**config.mk**
```make
export PLATFORM = asap7
export DESIGN_NAME = program_sequencer
export DESIGN_NICKNAME = d
export VERILOG_FILES = /design/src/rtl/sequencer_pkg.sv /design/src/rtl/return_stack.sv /design/src/rtl/program_sequencer.sv
export SDC_FILE = /design/constraint.sdc
export NUM_CORES = 1
export LEC_CHECK = 0
export BUFFER_PORTS_ARGS = -buffer_cell BUFx2_ASAP7_75t_R
export CAP_MARGIN = 20
export CORE_MARGIN = 1.5
export CORE_UTILIZATION = 60
export CORNER = BC
export CTS_CLUSTER_SIZE = 16
export DETAILED_ROUTE_END_ITERATION = 10
export GPL_ROUTABILITY_DRIVEN = 0
export GPL_TIMING_DRIVEN = 0
export MAX_ROUTING_LAYER = M5
export PLACE_DENSITY = 0.83
export SLEW_MARGIN = 20
export SYNTH_ARGS = -nofsm -noshare
export SYNTH_HDL_FRONTEND = slang
export SYNTH_SLANG_ARGS = --single-unit
```
**constraint.sdc**
```tcl
# times in ps, capacitances in fF
create_clock -name CLK -period 420 [get_ports CLK]
set_input_delay 84 -clock CLK [delete_from_list [all_inputs] [get_ports CLK]]
set_output_delay 84 -clock CLK [all_outputs]
set_load 1 [all_outputs]
```
**src/rtl/sequencer_pkg.sv**
```systemverilog
// Shared definitions for the program sequencer: op encodings and op width.
package sequencer_pkg;

    localparam int OP_W = 3;

    typedef enum logic [OP_W-1:0] {
        OP_INC     = 3'd0,
        OP_BR_REL  = 3'd1,
        OP_BR_COND = 3'd2,
        OP_BR_ABS  = 3'd3,
        OP_CALL    = 3'd4,
        OP_RET     = 3'd5,
        OP_HALT    = 3'd6,
        OP_RSVD    = 3'd7
    } op_e;

endpackage

```
**src/rtl/return_stack.sv**
```systemverilog
// LIFO return-address stack. Push is ignored when full, pop when empty.
// dout always shows the top entry; it is meaningless while empty.
module return_stack #(
    parameter int PC_W        = 8,
    parameter int STACK_DEPTH = 4
) (
    input  logic                               CLK,
    input  logic                               rst,
    input  logic                               push,
    input  logic                               pop,
    input  logic [PC_W-1:0]                    din,
    output logic [PC_W-1:0]                    dout,
    output logic [$clog2(STACK_DEPTH+1)-1:0]   depth,
    output logic                               full,
    output logic                               empty
);

    localparam int DW = $clog2(STACK_DEPTH + 1);
    // Address width; the array is rounded up to a power of two so any
    // AW-bit index is in range. Entries past STACK_DEPTH are never written.
    localparam int AW = (STACK_DEPTH > 1) ? $clog2(STACK_DEPTH) : 1;
    localparam logic [DW-1:0] MAX_DEPTH = DW'(STACK_DEPTH);

    logic [PC_W-1:0] mem_q [2**AW];
    logic [DW-1:0]   depth_q, depth_d;
    logic            do_push, do_pop;

    assign full    = (depth_q == MAX_DEPTH);
    assign empty   = (depth_q == '0);
    assign do_push = push && !full;
    assign do_pop  = pop && !empty;
    assign depth   = depth_q;
    assign dout    = mem_q[AW'(depth_q - DW'(1))];

    // Next occupancy from the qualified push/pop requests.
    always_comb begin
        depth_d = depth_q;
        if (do_push && !do_pop) begin
            depth_d = depth_q + DW'(1);
        end else if (do_pop && !do_push) begin
            depth_d = depth_q - DW'(1);
        end
    end

    // Occupancy register, cleared asynchronously.
    always_ff @(posedge CLK or negedge rst) begin
        if (!rst) begin
            depth_q <= '0;
        end else begin
            depth_q <= depth_d;
        end
    end

    // Entry storage; no reset needed since entries above depth are unreachable.
    always_ff @(posedge CLK) begin
        if (do_push) begin
            mem_q[AW'(depth_q)] <= din;
        end
    end

endmodule

```
**src/rtl/program_sequencer.sv**
```systemverilog
// Program counter sequencer with relative/absolute/conditional branches,
// call/return through a return stack, halt, and a sticky stack error flag.
module program_sequencer
    import sequencer_pkg::*;
#(
    parameter int          PC_W        = 8,
    parameter int          OFFS_W      = 8,
    parameter int          STACK_DEPTH = 4,
    parameter logic [PC_W-1:0] RESET_PC = '0
) (
    input  logic                               CLK,
    input  logic                               rst,
    input  logic                               en,
    input  logic [OP_W-1:0]                    op,
    input  logic                               flag,
    input  logic [PC_W-1:0]                    target,
    input  logic [OFFS_W-1:0]                  offset,
    output logic [PC_W-1:0]                    PC,
    output logic [$clog2(STACK_DEPTH+1)-1:0]   depth,
    output logic                               halted,
    output logic                               stack_err
);

    // Elaboration-time parameter sanity checks.
    if (OFFS_W > PC_W) begin : g_chk_offs
        $error("program_sequencer: OFFS_W must not exceed PC_W");
    end
    if (STACK_DEPTH < 1) begin : g_chk_depth
        $error("program_sequencer: STACK_DEPTH must be at least 1");
    end

    logic [PC_W-1:0] pc_q, pc_d;
    logic            halted_q, halted_d;
    logic            err_q, err_d;
    logic [PC_W-1:0] pc_inc, pc_rel, offs_ext, stk_dout;
    logic            stk_push, stk_pop, stk_full, stk_empty, advance;

    assign advance  = en && !halted_q;
    assign offs_ext = PC_W'($signed(offset));
    assign pc_inc   = pc_q + PC_W'(1);
    assign pc_rel   = pc_q + offs_ext;

    return_stack #(
        .PC_W        (PC_W),
        .STACK_DEPTH (STACK_DEPTH)
    ) u_stack (
        .CLK   (CLK),
        .rst   (rst),
        .push  (stk_push),
        .pop   (stk_pop),
        .din   (pc_inc),
        .dout  (stk_dout),
        .depth (depth),
        .full  (stk_full),
        .empty (stk_empty)
    );

    // Next PC, halt/error flags and stack requests; push and pop are
    // mutually exclusive because they come from different op codes.
    always_comb begin
        pc_d     = pc_q;
        halted_d = halted_q;
        err_d    = err_q;
        stk_push = 1'b0;
        stk_pop  = 1'b0;
        if (advance) begin
            case (op_e'(op))
                OP_BR_REL:  pc_d = pc_rel;
                OP_BR_COND: pc_d = flag ? pc_rel : pc_inc;
                OP_BR_ABS:  pc_d = target;
                OP_CALL: begin
                    if (stk_full) begin
                        pc_d  = pc_inc;
                        err_d = 1'b1;
                    end else begin
                        pc_d     = target;
                        stk_push = 1'b1;
                    end
                end
                OP_RET: begin
                    if (stk_empty) begin
                        pc_d  = pc_inc;
                        err_d = 1'b1;
                    end else begin
                        pc_d    = stk_dout;
                        stk_pop = 1'b1;
                    end
                end
                OP_HALT:    halted_d = 1'b1;
                default:    pc_d = pc_inc;
            endcase
        end
    end

    // PC, halted and sticky error registers with asynchronous reset.
    always_ff @(posedge CLK or negedge rst) begin
        if (!rst) begin
            pc_q     <= RESET_PC;
            halted_q <= 1'b0;
            err_q    <= 1'b0;
        end else begin
            pc_q     <= pc_d;
            halted_q <= halted_d;
            err_q    <= err_d;
        end
    end

    assign PC        = pc_q;
    assign halted    = halted_q;
    assign stack_err = err_q;

endmodule
```
==> metrics.yaml, run 1 <==
critical_path:
  cp_slowest_cell: "DFFASRHQNx1"
  critPathCaptureType: "flop"
  cp.required_ps: 449
  max_stage_delay_ps: 47
  criticalPathCategory: "reg2reg"
  r2r_cells: 10
  crit_chain: "BUFx2, INVx1, AND2x2, FAx1, MAJx2, MAJx2, AOI22x1, XNOR2x2, AND2x2, OA222x2"
  crit_path_max_fanout: 10
  critical_path_arrival_ps: 295
  critPathLaunchType: "flop"
detailed_routing:
  via_per_inst: 6.837
  first_iter_violations: 72
  routed_wl_um: 795
  ant_nets: 0
  drc_errors: 0
  vias: 3015
  wire_per_inst_um: 1.803
  firstDrtPassIters: 3
placed_design:
  portBuffers: 32
  dp_hpwl_um: 627.2
  place_ws_ps: 148.0
  place_area_um2: 47.41
  dpl.cell_count: 433
sta:
  worst_pin_slew_ps: 53.85
  layout_min_cycle_time_ps: 265.8
  setup_viol: 0
  hold_viol_final: 0
  slew_viol_final: 0
  finalCritPeriodShare: 0.6330
  finClkSkew_ps: 4.032
  rsz0062_at_grt: "no"
  slew_headroom: 0.8317
  setup_ws_ps: 154.2
  max_freq_mhz: 3762
  tns_ps: 0
finish:
  synthToLayoutAreaGrowth_pct: 12.30
  fin_nets: 404
  final_area_um2: 48.07
  antenna_cells: 0
  final_cells: 441
  drive_gt1_frac: 0.4646
synth:
  synth.area.top_cells: "DFFHQNx1 22%, DFFASRHQNx1 12%, NAND2x1 10%"
  synth_ff_type: "DFFHQNx1"
  yosys.area.top_type: "DFFHQNx1"
  yosysWarningCount: 1
  yosysTopAreaCellShare: 0.2180
  syn_area_um2: 42.81
  synth_seq_cells: 45
  synth_cell_type_count: 40
  synth_async_sr_flop_share: 0.2889
  synth-seq-area-share: 0.3331
  avgSynthCellArea_um2: 0.1301
  synthCells: 329
die:
  chipHeight_um: 11.45
  fp.dieW_um: 11.45
  fp.coreArea_um2: 68.23
  num_io_pins: 36
  die-area_um2: 131.0
  start_util: 0.6274
  rows: 30
global_route:
  m4_usage: 0.01704
  grt_pass1_vias: 2745
  grtUsagem2: 0.1690
  grt_pass1_wl_um: 1283
  use_m3: 0.1455
  track_usage: 0.09491
  busiest_layer: "M2"
  grt_max_degree: 15
  overflow: 0
power_and_ir_drop:
  power.share.switching: 0.3675
  p_leak_nw: 31.56
  p_comb_frac: 0.551
  p_seq_frac: 0.351
  internal-power_mw: 0.5279
  switching_power_mw: 0.3068
  pwr-share-clk: 0.098
  power.total_mw: 0.8347
  irDropWorstVdd_mv: 3.723
  power.density_nw_per_um2: 17360
clock_network:
  cts_buffer_depth: 2
  cts_tree: "built"
  cts_hold_buf: 0
  root_buffer: "BUFx2"
  cts_buffers: 5
  insertion_delay_ps: 42
  cts_setup_buffers: 0
  path_clk_slew_ps: 32
  cts.sinks: 45
  post_cts_resized: 0
  htree_levels: 2
hold_path:
  min_path_type: "reg2reg"
  hold_depth: 1
status:
  outcome: "completed"
flow_run:
  drv_cap: 0
-- metal layers --
metal	wire, µm	vias to the layer above
M1	-	1191
M2	321	1649
M3	383	146
M4	58	29
M5	31	0
M6	0	0
M7	0	-
-- cell type report --
cell class | count | area, µm²
Sequential cell | 45 | 14.26
Clock buffer | 6 | 0.4811
Multi-Input combinational cell | 227 | 24.58
Clock inverter | 2 | 0.1750
Fill cell | 375 | 20.16
Tap cell | 60 | 1.750
Inverter | 34 | 1.589
Buffer | 22 | 2.333
Timing Repair Buffer | 32 | 2.333
Tie cell | 13 | 0.5686
-- worst max-delay path, delay by kind of cell (launching register included) --
family | cells | cell delay (ps)
xor gates and xnor gates | 1 | 22
adders and majority gates | 3 | 71
AOI/OAI and AO/OA | 2 | 36
buffers and inverters | 2 | 42
and+or+nand+nor | 2 | 32
DFF | 1 | 47
-- cells in the final DEF (no fill, tap or decap), types with 3 or more instances in the layout --
master / count
NAND2x1: 50
BUFx2: 41
OA21x2: 41
DFFHQNx1: 32
INVx1: 29
AO21x1: 21
XNOR2x2: 17
DFFASRHQNx1: 13
TIEHIx1: 13
OA211x2: 12
OR2x2: 12
BUFx3: 10
OAI21x1: 9
BUFx6f: 8
OR3x1: 8
AND3x1: 7
AND2x2: 6
MAJx2: 5
NOR2x1: 5
AO221x1: 5
INVx3: 3
INVx2: 3
XOR2x2: 3
OA22x2: 3
AO222x2: 3
-- cells by family (layout without fill, tap and decap cells) --
family	count (synthesis)	count (layout)	share of synthesized area
AOI/OAI and AO/OA	102	102	0.2663
xor gates and xnor gates	22	22	0.08311
adders and majority gates	6	6	0.02010
buffers and inverters	56	96	0.09162
DFF	45	45	0.3331
other	1	13	0.001022
and+or+nand+nor	97	97	0.2047
-- path summary, 6_finish.rpt --
check / start / slack, ps / end
max in group asynchronous: rst / 366 / u_stack.depth[0]$_DFFE_PN0P_
max reg2reg: PC[0]$_DFFE_PN0P_ / 154 / PC[6]$_DFFE_PN0P_
min reg2reg: stack_err$_DFFE_PN0P_ / 37 / stack_err$_DFFE_PN0P_
min in group asynchronous: rst / 41 / PC[7]$_DFFE_PN0P_
min: stack_err$_DFFE_PN0P_ / 37 / stack_err$_DFFE_PN0P_
max: PC[0]$_DFFE_PN0P_ / 154 / PC[6]$_DFFE_PN0P_
-- power by group through the flow --
stage	logic [mW]	registers (mW)	clock network, mW
after floorplan	0.397	0.295	0
after global placement	0.455	0.299	0
after detailed placement	0.458	0.299	0
after CTS	0.461	0.293	0.0825
after global routing	0.479	0.296	0.0868
final	0.460	0.293	0.0817
-- Yosys cell counts (all sizes together), types with 2 or more instances --
cell type	instances
OA211	12
OR3	10
AO221	5
NOR2	6
XNOR2	19
XOR2	3
AND2	7
INV	34
DFFASRHQN	13
AND3	7
MAJ	5
OA21	41
AOI211	2
AO222	3
AO22	2
NAND2	51
DFFHQN	32
OR4	2
OA22	3
BUF	22
AO21	21
OAI21	9
OR2	12
OA222	2
-- metrics by stage --
stage | hold WS, ps | utilization
after floorplan | 35.88 | -
after global placement | 37.06 | 0.6949
after detailed placement | 37.19 | 0.6949
after CTS | 37.22 | 0.7045
after global routing | 38.38 | 0.7045
final | 37.06 | 0.7045
-- flip-flops by register name, indices dropped and copies added (netlist names) --
register / count
u_stack.mem_q: 32
stack_err: 1
halted: 1
u_stack.depth: 3
PC: 8
Power figures use the tool's default switching activity.
==> inputs of run 2 (changes only) <==
--- a/config.mk
+++ b/config.mk
@@ -8,14 +8,14 @@
 export BUFFER_PORTS_ARGS = -buffer_cell BUFx2_ASAP7_75t_R
 export CAP_MARGIN = 20
 export CORE_MARGIN = 1.5
-export CORE_UTILIZATION = 60
+export CORE_UTILIZATION = 54
 export CORNER = BC
 export CTS_CLUSTER_SIZE = 16
 export DETAILED_ROUTE_END_ITERATION = 10
 export GPL_ROUTABILITY_DRIVEN = 0
 export GPL_TIMING_DRIVEN = 0
 export MAX_ROUTING_LAYER = M5
-export PLACE_DENSITY = 0.83
+export PLACE_DENSITY = 0.79
 export SLEW_MARGIN = 20
 export SYNTH_ARGS = -nofsm -noshare
 export SYNTH_HDL_FRONTEND = slang
==> constraint.sdc (replaced) <==
# times in ps, capacitances in fF
create_clock -name CLK -period 230 [get_ports CLK]
set_input_delay 46 -clock CLK [delete_from_list [all_inputs] [get_ports CLK]]
set_output_delay 46 -clock CLK [all_outputs]
set_load 1 [all_outputs]
==> run 2 against run 1 <==
  * Via count fell by 1.4%
  * Largest power group unchanged
  * Sequential cell count unchanged
  * Non-clock buffer count rose by 4
  * The run now ends with negative setup slack unresolved
  * Sequential power rose by 82%
==> metrics.yaml, run 2 (same netlist as run 1, synthesis figures left out) <==
die:
  chipHeight_um: 11.90
  start_util: 0.5595
  die-area_um2: 141.7
  fp.dieW_um: 11.90
  num_io_pins: 36
  rows: 32
  fp.coreArea_um2: 76.52
sta:
  layout_min_cycle_time_ps: 242.2
  finClkSkew_ps: 5.093
  finalCritPeriodShare: 1.053
  setup_ws_ps: -12.19
  slew_headroom: 0.8246
  max_freq_mhz: 4129
  slew_viol_final: 0
  setup_viol: 1
  rsz0062_at_grt: "yes"
  hold_viol_final: 0
  worst_pin_slew_ps: 56.14
  tns_ps: -12.19
finish:
  layout_commonest_cell: "NAND2x1"
  top_register: "u_stack.mem_q"
  num-fill-cells: 424
  fin_nets: 408
  synthToLayoutAreaGrowth_pct: 14.34
  final_area_um2: 48.95
  antenna_cells: 0
  largest_reg_flops: 32
  drive_gt1_frac: 0.4753
  mostFrequentLayoutCells: "50 x NAND2x1, 41 x OA21x2, 41 x BUFx2"
detailed_routing:
  ant_nets: 0
  vias: 2972
  firstDrtPassIters: 4
  wire_per_inst_um: 1.775
  via_per_inst: 6.619
  routed_wl_um: 797
  drc_errors: 0
  first_iter_violations: 107
status:
  outcome: "finished with violations"
  violations: "negative setup slack"
critical_path:
  criticalPathCategory: "reg2reg"
  critPathCaptureType: "flop"
  critical_path_arrival_ps: 273
  cp.required_ps: 260
  crit_path_max_fanout: 3
  rrSetupSlack_ps: -12
  critPathLaunchType: "flop"
clock_network:
  cts_buffers: 5
  cts_tree: "built"
  htree_levels: 2
  path_clk_slew_ps: 35
  cts.sinks: 45
  cts_buffer_depth: 2
  root_buffer: "BUFx2"
  insertion_delay_ps: 44
placed_design:
  place_area_um2: 47.71
  dp_hpwl_um: 628.6
  place_ws_ps: -11.07
  portBuffers: 32
power_and_ir_drop:
  power.density_nw_per_um2: 31860
  irDropWorstVdd_mv: 6.638
  p_leak_nw: 32.12
flow_run:
  drv_cap: 0
global_route:
  grt_pass1_vias: 2754
  grt_max_degree: 17
  overflow: 0
  track_usage: 0.09374
  grt_pass1_wl_um: 1308
hold_path:
  min_path_type: "in2async"
==> run 2: layer usage <==
layer	wire length, µm	global-route usage	share of wire
M2	341	0.1788	0.43
M5	18	0.01334	0.023
M3	381	0.1388	0.48
M4	55	0.01842	0.069
M7	0	-	0
M6	0	-	0
==> run 2: worst max-delay path, stage by stage, from the launching register on <==
cell and delay, ps:
DFFASRHQNx1 51, BUFx6f 18, INVx4 5, AND2x4 14
FAx1 17, MAJx2 25, MAJx2 23, AOI22x1 12
XNOR2x2 23, AND2x2 14, OA222x2 25
==> run 2: cell type report <==
cell class                      count  area, µm²  area share
Buffer                             22      2.406     0.04915
Clock inverter                      3     0.5249     0.01072
Sequential cell                    45      14.26      0.2913
Multi-Input combinational cell    227      24.64      0.5034
Tap cell                           64      1.866     0.03813
Inverter                           34      1.648     0.03366
Timing Repair Buffer               36      2.668     0.05451
Clock buffer                        5     0.3645    0.007447
Tie cell                           13     0.5686     0.01162
==> run 2: metrics by stage <==
step	utilization	hold slack [ps]	total power [mW]	std cells
5_1_grt	0.6397	9.403	1.614	449
2_1_floorplan	-	29.10	1.275	341
3_3_place_gp	0.6235	37.27	1.391	437
3_5_place_dp	0.6235	38.81	1.397	437
4_1_cts	0.6372	11.02	1.553	447
6_report	0.6397	10.49	1.559	449
==> run 2: final timing paths <==
path | start | endpoint | depth (start not counted)
max reg2reg | PC[0]$_DFFE_PN0P_ | PC[6]$_DFFE_PN0P_ | 10
min reg2reg | stack_err$_DFFE_PN0P_ | stack_err$_DFFE_PN0P_ | 1
min in group CLK | en | halted$_DFFE_PN0P_ | 2
max | PC[0]$_DFFE_PN0P_ | PC[6]$_DFFE_PN0P_ | 10
max in group asynchronous | rst | PC[3]$_DFFE_PN0P_ | 2
min | rst | u_stack.depth[2]$_DFFE_PN0P_ | 2
==> run 2: report_power, final <==
| part | internal [mW] | switching [mW] | leakage, nW |
|---|---|---|---|
| logic | 0.486 | 0.381 | 25.9 |
| registers | 0.451 | 0.0830 | 5.71 |
| clock network | 0.0427 | 0.116 | 0.464 |
| total | 0.979 | 0.580 | 32.1 |
==> run 2: repair_timing <==
action | 4_1_cts | 5_1_grt
endpoints found under the hold margin | 3 | 0
pin swaps | 0 | 2
gates cloned | 0 | 0
endpoints found under the setup margin | 1 | 4
hold buffers | 1 | 0
resized for setup | 0 | 1
setup buffers | 1 | 2
==> inputs of run 3 (changes only) <==
--- a/config.mk
+++ b/config.mk
@@ -16,6 +16,7 @@
 export GPL_TIMING_DRIVEN = 0
 export MAX_ROUTING_LAYER = M5
 export PLACE_DENSITY = 0.79
+export SETUP_SLACK_MARGIN = 40.0
 export SLEW_MARGIN = 20
 export SYNTH_ARGS = -nofsm -noshare
 export SYNTH_HDL_FRONTEND = slang
==> run 3 against run 2 <==
  * The run still ends with negative setup slack unresolved
  * First-iteration DRC count fell by 40%
  * Cell count rose by 9.8%
  * Sequential share of layout area fell by 4.2 points
  * Largest cell class unchanged
  * Largest power group unchanged
  * Highest routed layer unchanged
==> metrics.yaml, run 3 (same netlist as run 1, synthesis figures left out) <==
sta:
  tns_ps: -18.94
  max_freq_mhz: 4137
  setup_ws_ps: -11.72
  finClkSkew_ps: 4.839
  setup_viol: 2
  holdWs_ps: 1.225
  rsz0062_at_grt: "yes"
  layout_min_cycle_time_ps: 241.7
  slew_headroom: 0.8183
  slew_viol_final: 0
  hold_viol_final: 0
  finalCritPeriodShare: 1.051
  worst_pin_slew_ps: 58.14
die:
  rows: 32
  die-area_um2: 141.7
  fp.coreArea_um2: 76.52
  chipHeight_um: 11.90
  fp.dieW_um: 11.90
  num_io_pins: 36
  start_util: 0.5595
detailed_routing:
  wire_per_inst_um: 1.884
  ant_nets: 0
  drc_errors: 0
  wl_m4_um: 71
  first_iter_violations: 64
  m3_wirelength_um: 472
  routedLengthm2_um: 355
  via_per_inst: 6.720
  vias: 3313
  firstDrtPassIters: 3
  routed_wl_um: 929
finish:
  layout_commonest_cell: "OA21x2"
  final_area_um2: 57.27
  top_register: "u_stack.mem_q"
  mostFrequentLayoutCells: "41 x OA21x2, 38 x BUFx2, 33 x BUFx3"
  synthToLayoutAreaGrowth_pct: 33.79
  drive_gt1_frac: 0.5897
  antenna_cells: 0
  largest_reg_flops: 32
  final_cells: 493
  fin_nets: 452
global_route:
  grt_pass1_vias: 3112
  overflow: 0
  track_usage: 0.1036
  grt_max_degree: 16
  grt_pass1_wl_um: 1452
power_and_ir_drop:
  power.density_nw_per_um2: 31010
  irDropWorstVdd_mv: 9.046
  p_leak_nw: 45.75
critical_path:
  critical_path_arrival_ps: 271
  r2r_cells: 10
  critPathLaunchType: "flop"
  crit_path_max_fanout: 3
  critPathCaptureType: "flop"
  criticalPathCategory: "reg2reg"
  cp.required_ps: 259
clock_network:
  path_clk_slew_ps: 34
  cts.sinks: 45
  cts_hold_buf: 0
  cts_buffer_depth: 2
  root_buffer: "BUFx2"
  htree_levels: 2
  cts_buffers: 5
  insertion_delay_ps: 43
  cts_tree: "built"
flow_run:
  drv_cap: 0
placed_design:
  portBuffers: 32
  place_area_um2: 49.27
  dpl.cell_count: 437
  dp_hpwl_um: 652.1
status:
  violations: "negative setup slack"
  outcome: "finished with violations"
hold_path:
  min_path_type: "in2async"
## run 3: timing repair
action                     in CTS  in global routing
hold endpoints to repair        0                  0
resized for setup              23                 26
setup buffers                  30                 14
gates cloned                    4                  0
setup endpoints to repair      44                 45
pin swaps                      19                 21
## run 3: final cells by class
| class | count | area [µm²] |
|---|---|---|
| multi-input combinational | 227 | 26.30 |
| fill | 346 | 19.25 |
| sequential | 45 | 14.26 |
| timing repair buffer | 80 | 7.698 |
| buffer | 22 | 3.572 |
| tap | 64 | 1.866 |
| inverter | 34 | 1.764 |
| clock buffer | 7 | 0.9185 |
| tie | 13 | 0.5686 |
| clock inverter | 1 | 0.3208 |
## run 3: power breakdown
group / leakage (nW) / internal, mW / switching [mW]
sequential: 5.71 / 0.451 / 0.0893
clock: 0.855 / 0.103 / 0.111
combinational: 39.2 / 0.590 / 0.433
## run 3: final timing paths
check	end	start	slack, ps
setup / recovery	PC[6]$_DFFE_PN0P_	PC[0]$_DFFE_PN0P_	-12
hold / removal	PC[1]$_DFFE_PN0P_	rst	1
setup reg to reg	PC[6]$_DFFE_PN0P_	PC[0]$_DFFE_PN0P_	-12
hold reg to reg	stack_err$_DFFE_PN0P_	stack_err$_DFFE_PN0P_	39
max in group asynchronous	PC[6]$_DFFE_PN0P_	rst	213
min in group CLK	halted$_DFFE_PN0P_	en	16
## run 3: per-stage QoR
step                  util  power [mW]  setup WS (ps)
floorplan                -       1.289        -0.1839
global placement    0.6439       1.406         -8.632
detailed placement  0.6439       1.415         -11.27
CTS                 0.7109       1.734         -10.75
global route        0.7485       1.826         -19.88
finish              0.7485       1.776         -11.72
## run 3: layer usage
layer | track usage | vias to the layer above | part of all wire
M1 | - | 1288 | -
M2 | 0.1843 | 1822 | 0.38
M3 | 0.1687 | 173 | 0.51
M4 | 0.01554 | 30 | 0.076
M5 | 0.01452 | 0 | 0.032
M6 | - | 0 | 0
M7 | - | - | 0
## run 3: worst max-delay path, cell delays in order, from the launching register on
cell	delay, ps
DFFASRHQNx1	52
BUFx6f	18
INVx4	5
AND2x4	14
FAx1	16
MAJx2	25
MAJx2	23
AOI22x1	12
XNOR2x2	22
AND2x2	14
OA222x2	25
